### config.mk
export PLATFORM = ihp-sg13g2
export DESIGN_NAME = dual_down_counter_flat
export DESIGN_NICKNAME = d
export VERILOG_FILES = /design/src/rtl/dual_down_counter_pkg.sv /design/src/rtl/dual_down_counter_if.sv /design/src/rtl/dual_down_counter_cell.sv /design/src/rtl/dual_down_counter.sv /design/src/flat_wrapper.sv
export SDC_FILE = /design/constraint.sdc
export NUM_CORES = 1
export LEC_CHECK = 0
export ABC_CLOCK_PERIOD_IN_PS = 3900
export BUFFER_PORTS_ARGS = -buffer_cell sg13g2_buf_2
export CAP_MARGIN = 15
export CORE_UTILIZATION = 50
export DETAILED_ROUTE_END_ITERATION = 8
export PLACE_DENSITY_LB_ADDON = 0.15
export SYNTH_ARGS = -nofsm -noshare
export SYNTH_HDL_FRONTEND = slang
export SYNTH_SLANG_ARGS = --single-unit
### constraint.sdc
create_clock -name clk -period 3.9 [get_ports clk]
set_input_delay 0.39 -clock clk [delete_from_list [all_inputs] [get_ports clk]]
set_output_delay 0.39 -clock clk [all_outputs]
set_load 0.03 [all_outputs]
### src/rtl/dual_down_counter_pkg.sv
// dual_counter_pkg: shared types and constants for the dual up/down nibble counters
package dual_counter_pkg;
  localparam int NIBBLE_W = 4;
  localparam logic [NIBBLE_W-1:0] DIGIT_MAX = 4'hF;
  typedef enum logic {IDLE, RUN} state_t;
endpackage

### src/rtl/dual_down_counter_if.sv
// dual_down_counter_if: load handshake, run controls and count/status view of the down-counter
interface dual_down_counter_if import dual_counter_pkg::*; ();
  logic                  load_valid;
  logic                  load_ready;
  logic [2*NIBBLE_W-1:0] load_value;
  logic                  en;
  logic                  auto_reload;
  logic                  abort;
  logic [NIBBLE_W-1:0]   count_lo;
  logic [NIBBLE_W-1:0]   count_hi;
  logic [2*NIBBLE_W-1:0] out;
  logic                  tc;
  logic                  busy;
  modport master (
    output load_valid, load_value, en, auto_reload, abort,
    input  load_ready, count_lo, count_hi, out, tc, busy
  );
  modport slave (
    input  load_valid, load_value, en, auto_reload, abort,
    output load_ready, count_lo, count_hi, out, tc, busy
  );
endinterface

### src/rtl/dual_down_counter_cell.sv
// nibble_down_cell: one digit with synchronous load and decrement-on-borrow_in, wrapping 0 to DIGIT_MAX
module nibble_down_cell import dual_counter_pkg::*; (
  input  logic                clk,
  input  logic                rst_n,
  input  logic                load,
  input  logic [NIBBLE_W-1:0] load_val,
  input  logic                borrow_in,
  output logic [NIBBLE_W-1:0] digit,
  output logic                borrow_out
);
  assign borrow_out = borrow_in && digit == '0;
  always_ff @(posedge clk or negedge rst_n) begin
    if (!rst_n) digit <= '0;
    else if (load) digit <= load_val;
    else if (borrow_in) digit <= borrow_out ? DIGIT_MAX : digit - NIBBLE_W'(1);
  end
endmodule

### src/rtl/dual_down_counter.sv
// dual_down_counter: loadable hi:lo down-counter with terminal-count pulse and optional auto-reload
module dual_down_counter import dual_counter_pkg::*; (
  input logic clk,
  input logic rst_n,
  dual_down_counter_if.slave bus
);
  state_t                state, state_nx;
  logic [2*NIBBLE_W-1:0] reload_reg, ld_val;
  logic                  ld, cap, dec, tc_d, zero, lo_borrow, hi_borrow;
  assign zero           = {bus.count_hi, bus.count_lo} == '0;
  assign bus.load_ready = state == IDLE;
  assign bus.busy       = state == RUN;
  // abort wins over terminal, which wins over decrement, so the count never wraps below zero
  always_comb begin
    state_nx = state;
    ld       = 1'b0;
    cap      = 1'b0;
    dec      = 1'b0;
    tc_d     = 1'b0;
    ld_val   = bus.load_value;
    if (state == IDLE) begin
      if (bus.load_valid) begin
        ld       = 1'b1;
        cap      = 1'b1;
        state_nx = RUN;
      end
    end else if (bus.abort) begin
      ld       = 1'b1;
      ld_val   = '0;
      state_nx = IDLE;
    end else if (bus.en && zero) begin
      tc_d     = 1'b1;
      ld       = bus.auto_reload;
      ld_val   = reload_reg;
      state_nx = bus.auto_reload ? RUN : IDLE;
    end else begin
      dec = bus.en;
    end
  end
  always_ff @(posedge clk or negedge rst_n) begin
    if (!rst_n) begin
      state      <= IDLE;
      reload_reg <= '0;
      bus.tc     <= 1'b0;
      bus.out    <= '0;
    end else begin
      state      <= state_nx;
      bus.tc     <= tc_d;
      bus.out    <= {bus.count_hi, bus.count_lo};
      if (cap) reload_reg <= bus.load_value;
    end
  end
  nibble_down_cell u_lo (
    .clk(clk), .rst_n(rst_n), .load(ld), .load_val(ld_val[NIBBLE_W-1:0]),
    .borrow_in(dec), .digit(bus.count_lo), .borrow_out(lo_borrow)
  );
  nibble_down_cell u_hi (
    .clk(clk), .rst_n(rst_n), .load(ld), .load_val(ld_val[2*NIBBLE_W-1:NIBBLE_W]),
    .borrow_in(lo_borrow), .digit(bus.count_hi), .borrow_out(hi_borrow)
  );
  logic unused_borrow;
  assign unused_borrow = hi_borrow;
endmodule

### src/flat_wrapper.sv
// flat-port wrapper written by rule: the top's interface ports become plain ports
module dual_down_counter_flat import dual_counter_pkg::*;
  (clk, rst_n, bus_load_valid, bus_load_value, bus_en, bus_auto_reload, bus_abort, bus_load_ready, bus_count_lo, bus_count_hi, bus_out, bus_tc, bus_busy);
  dual_down_counter_if bus_i ();
  input logic clk;
  input logic rst_n;
  input wire logic [$bits(bus_i.load_valid)-1:0] bus_load_valid;
  input wire logic [$bits(bus_i.load_value)-1:0] bus_load_value;
  input wire logic [$bits(bus_i.en)-1:0] bus_en;
  input wire logic [$bits(bus_i.auto_reload)-1:0] bus_auto_reload;
  input wire logic [$bits(bus_i.abort)-1:0] bus_abort;
  output wire logic [$bits(bus_i.load_ready)-1:0] bus_load_ready;
  output wire logic [$bits(bus_i.count_lo)-1:0] bus_count_lo;
  output wire logic [$bits(bus_i.count_hi)-1:0] bus_count_hi;
  output wire logic [$bits(bus_i.out)-1:0] bus_out;
  output wire logic [$bits(bus_i.tc)-1:0] bus_tc;
  output wire logic [$bits(bus_i.busy)-1:0] bus_busy;
  assign bus_i.load_valid = bus_load_valid;
  assign bus_i.load_value = bus_load_value;
  assign bus_i.en = bus_en;
  assign bus_i.auto_reload = bus_auto_reload;
  assign bus_i.abort = bus_abort;
  assign bus_load_ready = bus_i.load_ready;
  assign bus_count_lo = bus_i.count_lo;
  assign bus_count_hi = bus_i.count_hi;
  assign bus_out = bus_i.out;
  assign bus_tc = bus_i.tc;
  assign bus_busy = bus_i.busy;
  dual_down_counter u_core (.clk(clk), .rst_n(rst_n), .bus(bus_i));
endmodule
## Yosys cells after proc, flatten, opt, wreduce, memory -nomap -nowiden

Index checks and enable logic that the tools add are counted.

| cells by class | value |
|---|---|
| add/subtract/negate cells | 2 |
| multiplexer cells | 24 |
| bitwise logic cells | 1 |
| reduce and logical (&&, ||, !) cells | 8 |

Operators by type and width:

| cell | count |
|---|---|
| $mux W4 | 6 |
| $mux W8 | 3 |
| $mux W1 | 15 |
| $logic_not A4 Y1 | 2 |
| $logic_not A8 Y1 | 1 |
| $sub A4 B1 Y4 const B | 2 |
| $reduce_bool A2 Y1 | 2 |
| $logic_and A1 B1 Y1 | 3 |
| $not A1 Y1 | 1 |

| storage, ports and cells | value |
|---|---|
| bits in registers | 26 |
| bits of input ports | 14 |
| output and inout bits | 19 |
| word-level logic and storage cells | 41 |

## Longest topological paths before layout

Gate-level depths: netlist of the first run.

| depth | value |
|---|---|
| depth in word-level cells | 10 |
| mapped depth | 7 |

## By module

A second synthesis of the first run with hierarchy kept.

| unflattened totals | value |
|---|---|
| cell total of the unflattened synthesis | 146 |
| area, all modules | 2,666.8 um^2 |

Modules (own cells, without submodules):

| module | times used | cells an instance | area an instance (um^2) | sequential area each (um^2) |
|---|---|---|---|---|
| dual_down_counter | 1 | 98 | 1,894.0 | 881.8 |
| nibble_down_cell | 2 | 24 | 386.4 | 196.0 |

## Least setup slack after synthesis of the first run

OpenSTA, ideal clock, no wires.

| timing path | value |
|---|---|
| path type | input port to flip-flop |
| from | in bus_en |
| to | reg u_core.u_hi.digit[2] |
| data arrival time | 1,279 ps |
| required time | 3,781 ps |
| path slack | 2,502 ps |
| stages on the path | 5 |
| cell sequence | nand3b_1 > nor3_2 > mux2_2 > or2_1 > a21o_1 |

| on the way | value |
|---|---|
| word-level cells in the longest chain between the ends | 9 |
| elaborated cells on any way between the ends | 16 |

RTL lines:

| item | line | RTL |
|---|---|---|
| from (decl) | flat_wrapper.sv:9 | `input wire logic [$bits(bus_i.en)-1:0] bus_en;` |
| $logic_and A1 B1 Y1 | dual_down_counter.sv:31 | `end else if (bus.en && zero) begin` |
| $mux W1 | dual_down_counter.sv:31 |  |
| $mux W1 | dual_down_counter.sv:27 | `end else if (bus.abort) begin` |
| $mux W1 | dual_down_counter.sv:21 | `if (state == IDLE) begin` |
| $logic_and A1 B1 Y1 (2 in series) | dual_down_counter_cell.sv:11 | `assign borrow_out = borrow_in && digit == '0;` |
| $mux W4 (2 in series) | dual_down_counter_cell.sv:15 | `else if (borrow_in) digit <= borrow_out ? DIGIT_MAX : digit - NIBBLE_W'(1);` |
| $mux W4 | dual_down_counter_cell.sv:14 | `else if (load) digit <= load_val;` |
| to (signal assigned) | dual_down_counter_cell.sv:14 |  |
| to (signal assigned) | dual_down_counter_cell.sv:15 |  |
| to (decl) | dual_down_counter_cell.sv:8 | `output logic [NIBBLE_W-1:0] digit,` |

Parallel ways exist; a longest one is shown, timed or not. The select of a mux whose other input is x is not followed.
A chain may end at the register's enable or synchronous reset.

## Worst setup path after layout of the first run

| timing path | value |
|---|---|
| from | reg u_core.u_hi.digit[0] |
| to | reg u_core.u_lo.digit[1] |

| on the way | value |
|---|---|
| word-level cells in the longest chain between the ends | 9 |
| elaborated cells on any way between the ends | 16 |

RTL lines:

| item | line | RTL |
|---|---|---|
| $logic_not A8 Y1 * | dual_down_counter.sv:10 | `assign zero = {bus.count_hi, bus.count_lo} == '0;` |
| $logic_and A1 B1 Y1 * | dual_down_counter.sv:31 |  |
| $mux W1 | dual_down_counter.sv:31 |  |
| $mux W1 | dual_down_counter.sv:27 |  |
| $mux W1 | dual_down_counter.sv:21 |  |
| $logic_and A1 B1 Y1 | dual_down_counter_cell.sv:11 |  |
| $mux W4 (2 in series) | dual_down_counter_cell.sv:15 |  |
| $mux W4 | dual_down_counter_cell.sv:14 |  |
| to (signal assigned) | dual_down_counter_cell.sv:14 |  |
| to (signal assigned) | dual_down_counter_cell.sv:15 |  |
| to (decl) | dual_down_counter_cell.sv:8 |  |

Mark *: on every way between the ends. The rest lies on a longest branch, timed or not. The select of a mux whose other input is x is not followed.

==> results of run 1 <==
==> metal layers <==
metal | share of wire, % | GRT usage [%]
Metal5 | 0 | 0
Metal4 | 1.4 | 0
Metal3 | 43 | 8.99
Metal2 | 55 | 15.0
==> stage by stage <==
step           std cells  cell area, µm²
6_report             166            2720
5_1_grt              166            2720
4_1_cts              166            2720
3_5_place_dp         159            2660
3_3_place_gp         159            2660
2_1_floorplan        126            2390
==> power by group <==
part / internal (mW) / switching [mW]
combinational: 0.0955 / 0.158
sequential: 0.469 / 0.0379
clock: 0.0274 / 0.0563
total: 0.592 / 0.252
==> worst max-delay path, stage by stage (launching register included) <==
cell	delay [ps]
dfrbpq_1	260
or3_1	180
buf_1	150
nor4_2	280
a21o_1	290
a22oi_1	110
a221oi_1	100
==> worst max path at each step <==
stage                                startpoint                                to  cells after the start  slack [ps]
2_1_floorplan                            bus_en  u_core.u_hi.digit[2]$_DFFE_PN0P_                      5        2500
3_3_place_gp                             bus_en  u_core.u_hi.digit[2]$_DFFE_PN0P_                      6        2330
3_5_place_dp                             bus_en  u_core.u_hi.digit[2]$_DFFE_PN0P_                      6        2290
4_1_cts        u_core.u_hi.digit[0]$_DFFE_PN0P_  u_core.u_hi.digit[2]$_DFFE_PN0P_                      6        2400
5_1_grt        u_core.u_hi.digit[0]$_DFFE_PN0P_  u_core.u_lo.digit[1]$_DFFE_PN0P_                      6        2280
6_report       u_core.u_hi.digit[0]$_DFFE_PN0P_  u_core.u_lo.digit[1]$_DFFE_PN0P_                      6        2380
==> cell families (layout without fill, tap and decap cells) <==
group | after synthesis | after routing | share of synthesized area, %
AND/OR/NAND/NOR | 43 | 43 | 18.3
flip-flops | 26 | 26 | 53.3
AO/OA/AOI/OAI | 24 | 24 | 10.3
multiplexers | 16 | 16 | 12.8
buffers and inverters | 17 | 57 | 5.24
==> layout make-up <==
type,count,area (µm²),share of cell area (%)
clock inverters,2,10.9,0.401
repair buffers,38,334,12.3
flip-flops and latches,26,1270,46.9
inverters,12,65.3,2.40
multi-input cells,83,989,36.4
clock buffers,5,45.4,1.67
==> layout by cell type (no fill, tap or decap), drive strengths merged <==
| cell type | synthesis | layout |
|---|---|---|
| or2 | 2 | 2 |
| nand3b | 2 | 2 |
| nor3 | 11 | 11 |
| a21oi | 5 | 5 |
| and2 | 1 | 1 |
| a221oi | 2 | 2 |
| a21o | 2 | 2 |
| or3 | 4 | 4 |
| mux2 | 16 | 16 |
| o21ai | 9 | 9 |
| nor2 | 6 | 6 |
| dfrbpq | 26 | 26 |
| buf | 5 | 43 |
| nor2b | 1 | 1 |
| nand2b | 3 | 3 |
| a22oi | 6 | 6 |
| inv | 12 | 14 |
| or4 | 2 | 2 |
| nand2 | 6 | 6 |
| nor4 | 4 | 4 |
| nand4 | 1 | 1 |
==> impl_metrics.csv, run 1 <==
group,metric,value,unit
die,die_y,104,µm
synth,synth_top_area_cell,"dfrbpq_1",
detailed_routing,drc,0,
detailed_routing,wl_metal3,1870,µm
timing,finalSetupViolations,0,
detailed_routing,vias_per_cell,6.35,
clocking,cts_made_buffers,5,
global_route,grt_pass1_wl,6880,µm
timing,grt_setup_unrepaired,"false",
timing,drv_fanout,0,
synth,yosys-top-cells-count,"dfrbpq_1, inv_1, nor3_1",
layout,num_antenna_cells,0,
clocking,clk_latency,210,ps
die,num_rows,17,
global_route,antenna_found_initial,0,
timing,skew,15.6,ps
hold_path,worstHoldPathType,"register to register",
timing,worst_slew_pin_slew,429,ps
job,cap_violations,0,
layout,nFillCells,238,
detailed_routing,dr.pass1.iters,4,
timing,min_period,1520,ps
layout,drive_above_1_share,30.7,%
timing,slew_viol_final,0,
timing,maxSlewHeadroom,82.9,%
clocking,holdBufCountCts,0,
die,core_region_area,4410,µm²
timing,hold_viol,0,
global_route,grt_pass1_vias,1050,
timing,fin_crit_sh,39.0,%
timing,finalSetupTns,0,ps
synth,yosysUniqueCellTypes,29,
global_route,grt_max_degree,9,
synth,ys_seq_elements,26,
detailed_routing,wl_per_cell,26.0,µm
detailed_routing,drt_wl_total,4310,µm
die,initial_core_util,54.1,%
detailed_routing,dr_wl_metal4,62,µm
timing,layout_setup_ws,2380,ps
synth,synth.avg_cell_area,19.0,µm²
placement,dp_hpwl,3340,µm
detailed_routing,drt-metal2-wl,2390,µm
synth,syn_inst,126,
timing,fmaxAchievable,657,MHz
clocking,cts_root_buf,"buf_2",
synth,seq_area_frac_synth,53.3,%
synth,yosysMostFrequentCell,"dfrbpq_1",
clocking,cts_resized,0,
die,die_area,10800,µm²
synth,synth.top_cell.area_share,53.3,%
critical_path,arrival,1590,ps
power_and_ir_drop,p_total,844,µW
critical_path,r2r_start,"u_core.u_hi.digit[0]$_DFFE_PN0P_",
hold_path,hold_start,"u_core.u_lo.digit[3]$_DFFE_PN0P_",
power_and_ir_drop,leakagePower,118,nW
placement,io_buffers,32,
timing,worst_hold_slack,262,ps
clocking,htreeDepth,2,
power_and_ir_drop,vdd_drop_max,1800,µV
critical_path,end_kind,"register",
die,pin_count,33,
layout,nets,180,
detailed_routing,antenna_left,0,
clocking,cts_setup_buffers,0,
die,taps,0,
synth,synth.area.top_cells,"dfrbpq_1, mux2_2, mux2_1, nor3_1, o21ai_1",
synth,synth_fp_nets,140,
hold_path,min_to,"u_core.bus.out[3]$_DFF_PN0_",
critical_path,crit_path_start_kind,"register",
critical_path,crit_path_max_fanout,8,
detailed_routing,vias,1054,
critical_path,path_class,"register to register",
detailed_routing,drt-initial-drc-count,91,
critical_path,timing.rr.end,"u_core.u_lo.digit[1]$_DFFE_PN0P_",
critical_path,required,3970,ps
synth,yosys_warnings,1,
power_and_ir_drop,power_density,311,nW/µm²
run_status,outcome,"complete, no violations",
placement,dpl_worst_slack,2290,ps
clocking,clk_pin_slew,90,ps
placement,place.gp.congestion,0.478,
clocking,cts.sinks,26,
global_route,overflow,0,
clocking,cts_buffer_depth,2,
clocking,cts_tree,"built",
layout,area_growth,13.8,%
synth,synth_flop_cell,"dfrbpq_1",
critical_path,rrSetupSlack,2380,ps
global_route,track_usage,5.80,%
synth,syn-cell-area,2390,µm²
hold_path,whs_path_depth,0,
die,fp.dieW,104,µm
layout,final_core_util,61.6,%
critical_path,rr_worst_depth,6,
No activity file was read; power rests on OpenSTA's default activity.
==> run 2: changes to the inputs <==
Settings changed: ABC_CLOCK_PERIOD_IN_PS 3900 to 1400.
Clock period 3.9 ns to 1.4 ns, I/O delays scaled along.
==> run 2 against run 1 <==
Register-to-register slack got worse by 2300 ps. Sequential share of layout area decreased by 2.2 points. Clock power increased to 2.8 times the previous value. Total power increased to 2.8 times the previous value. Maximum frequency increased by 14%. First-iteration DRC count increased by 14%. Via count increased by 3.9%. Global-route usage increased by 0.14 points. Critical path depth decreased by 1. Sequential power increased to 2.7 times the previous value. Worst hold slack got worse by 160 ps. Critical path type unchanged.
==> impl_metrics.csv, run 2 (synthesis results as in run 1) <==
group,metric,value,unit
power_and_ir_drop,leakagePower,114,nW
die,pin_count,33,
detailed_routing,dr.pass1.iters,4,
layout,final_core_util,64.6,%
critical_path,path_class,"register to register",
timing,finalSetupViolations,0,
timing,fmaxAchievable,747,MHz
layout,nFillCells,219,
global_route,antenna_found_initial,0,
die,core_region_area,4410,µm²
clocking,cts_made_buffers,5,
timing,worst_hold_slack,106,ps
critical_path,arrival,1420,ps
run_status,outcome,"complete, no violations",
timing,finalSetupTns,0,ps
layout,area_growth,19.4,%
detailed_routing,drt_wl_total,4440,µm
job,cap_violations,0,
timing,layout_setup_ws,60.7,ps
power_and_ir_drop,p_total,2.40,mW
die,fp.dieW,104,µm
placement,dpl_worst_slack,87.3,ps
placement,place.gp.congestion,0.484,
clocking,clk_latency,220,ps
global_route,track_usage,5.93,%
hold_path,worstHoldPathType,"input pin to register",
critical_path,end_kind,"register",
critical_path,crit_path_max_fanout,5,
global_route,grt_max_degree,9,
layout,final_cell_mix,"buf_2, dfrbpq_1, buf_1",
critical_path,required,1480,ps
layout,num_antenna_cells,0,
global_route,grt_pass1_wl,6960,µm
clocking,cts_buffer_depth,2,
die,initial_core_util,54.1,%
timing,drv_fanout,0,
timing,slew_viol_final,0,
timing,worst_slew_pin_slew,293,ps
timing,hold_viol,0,
clocking,htreeDepth,2,
global_route,overflow,0,
layout,nets,198,
placement,io_buffers,32,
die,die_area,10800,µm²
timing,maxSlewHeadroom,88.3,%
clocking,cts_setup_buffers,0,
timing,fin_crit_sh,95.7,%
layout,final_cells,184,
layout,final_area,2850,µm²
global_route,grt_pass1_vias,1103,
timing,skew,19.2,ps
layout,drive_above_1_share,28.3,%
detailed_routing,vias,1095,
clocking,cts_tree,"built",
die,taps,0,
power_and_ir_drop,vdd_drop_max,4540,µV
detailed_routing,drt-initial-drc-count,104,
detailed_routing,antenna_left,0,
detailed_routing,wl_per_cell,24.1,µm
layout,final_common_cell,"buf_2",
timing,min_period,1340,ps
clocking,cts.sinks,26,
clocking,clk_pin_slew,90,ps
die,num_rows,17,
die,die_y,104,µm
clocking,cts_root_buf,"buf_2",
detailed_routing,drc,0,
placement,dp_hpwl,3490,µm
placement,place_area,2790,µm²
timing,grt_setup_unrepaired,"false",
placement,post-place-cells,177,
critical_path,crit_path_start_kind,"register",
detailed_routing,vias_per_cell,5.95,
power_and_ir_drop,power_density,842,nW/µm²
## run 2: cell count changes in the layout (fill, tap and decap cells not counted)
cell and delta:
a21o_1 -1, buf_1 +18, a21o_2 +1
## run 2: path summary, 6_finish.rpt
path	from	slack [ps]	to	cells past startpoint
hold / removal	bus_en	110	u_core.bus.tc$_DFF_PN0_	3
min in group asynchronous	rst_n	140	u_core.reload_reg[5]$_DFFE_PN0P_	1
max in group asynchronous	rst_n	940	u_core.bus.out[0]$_DFF_PN0_	2
setup / recovery	u_core.u_lo.digit[1]$_DFFE_PN0P_	60	u_core.u_lo.digit[1]$_DFFE_PN0P_	5
hold reg to reg	u_core.u_hi.digit[2]$_DFFE_PN0P_	280	u_core.bus.out[6]$_DFF_PN0_	0
setup reg to reg	u_core.u_lo.digit[1]$_DFFE_PN0P_	60	u_core.u_lo.digit[1]$_DFFE_PN0P_	5
## run 2: area by class of cell
cell class / count / area [µm²] / share of cell area, %
Sequential cell: 26 / 1270 / 44.7
Clock buffer: 5 / 45.4 / 1.59
Multi-Input combinational cell: 83 / 991 / 34.8
Inverter: 12 / 65.3 / 2.29
Clock inverter: 2 / 10.9 / 0.382
Timing Repair Buffer: 56 / 464 / 16.3
## run 2: where the power goes
group | internal (mW) | switching, mW
Combinational | 0.298 | 0.503
Sequential | 1.31 | 0.0573
Clock | 0.0764 | 0.158
Total | 1.68 | 0.718
## run 2: repair_timing
item | in CTS | in global routing
setup endpoints to repair | 0 | 4
hold buffers | 0 | 0
resized for setup | 0 | 1
## run 2: critical path, stage by stage, from the launching register on
cell,delay [ps]
dfrbpq_1,210
or4_1,260
nor4_2,260
nor2_1,180
and2_1,140
a221oi_1,160
## run 2: routing by layer
metal / vias up / global-route usage (%) / wire length [µm]
Metal1: 588 / - / -
Metal2: 488 / 15.0 / 2380
Metal3: 19 / 9.46 / 1970
Metal4: 0 / 0 / 86
Metal5: - / 0 / 0
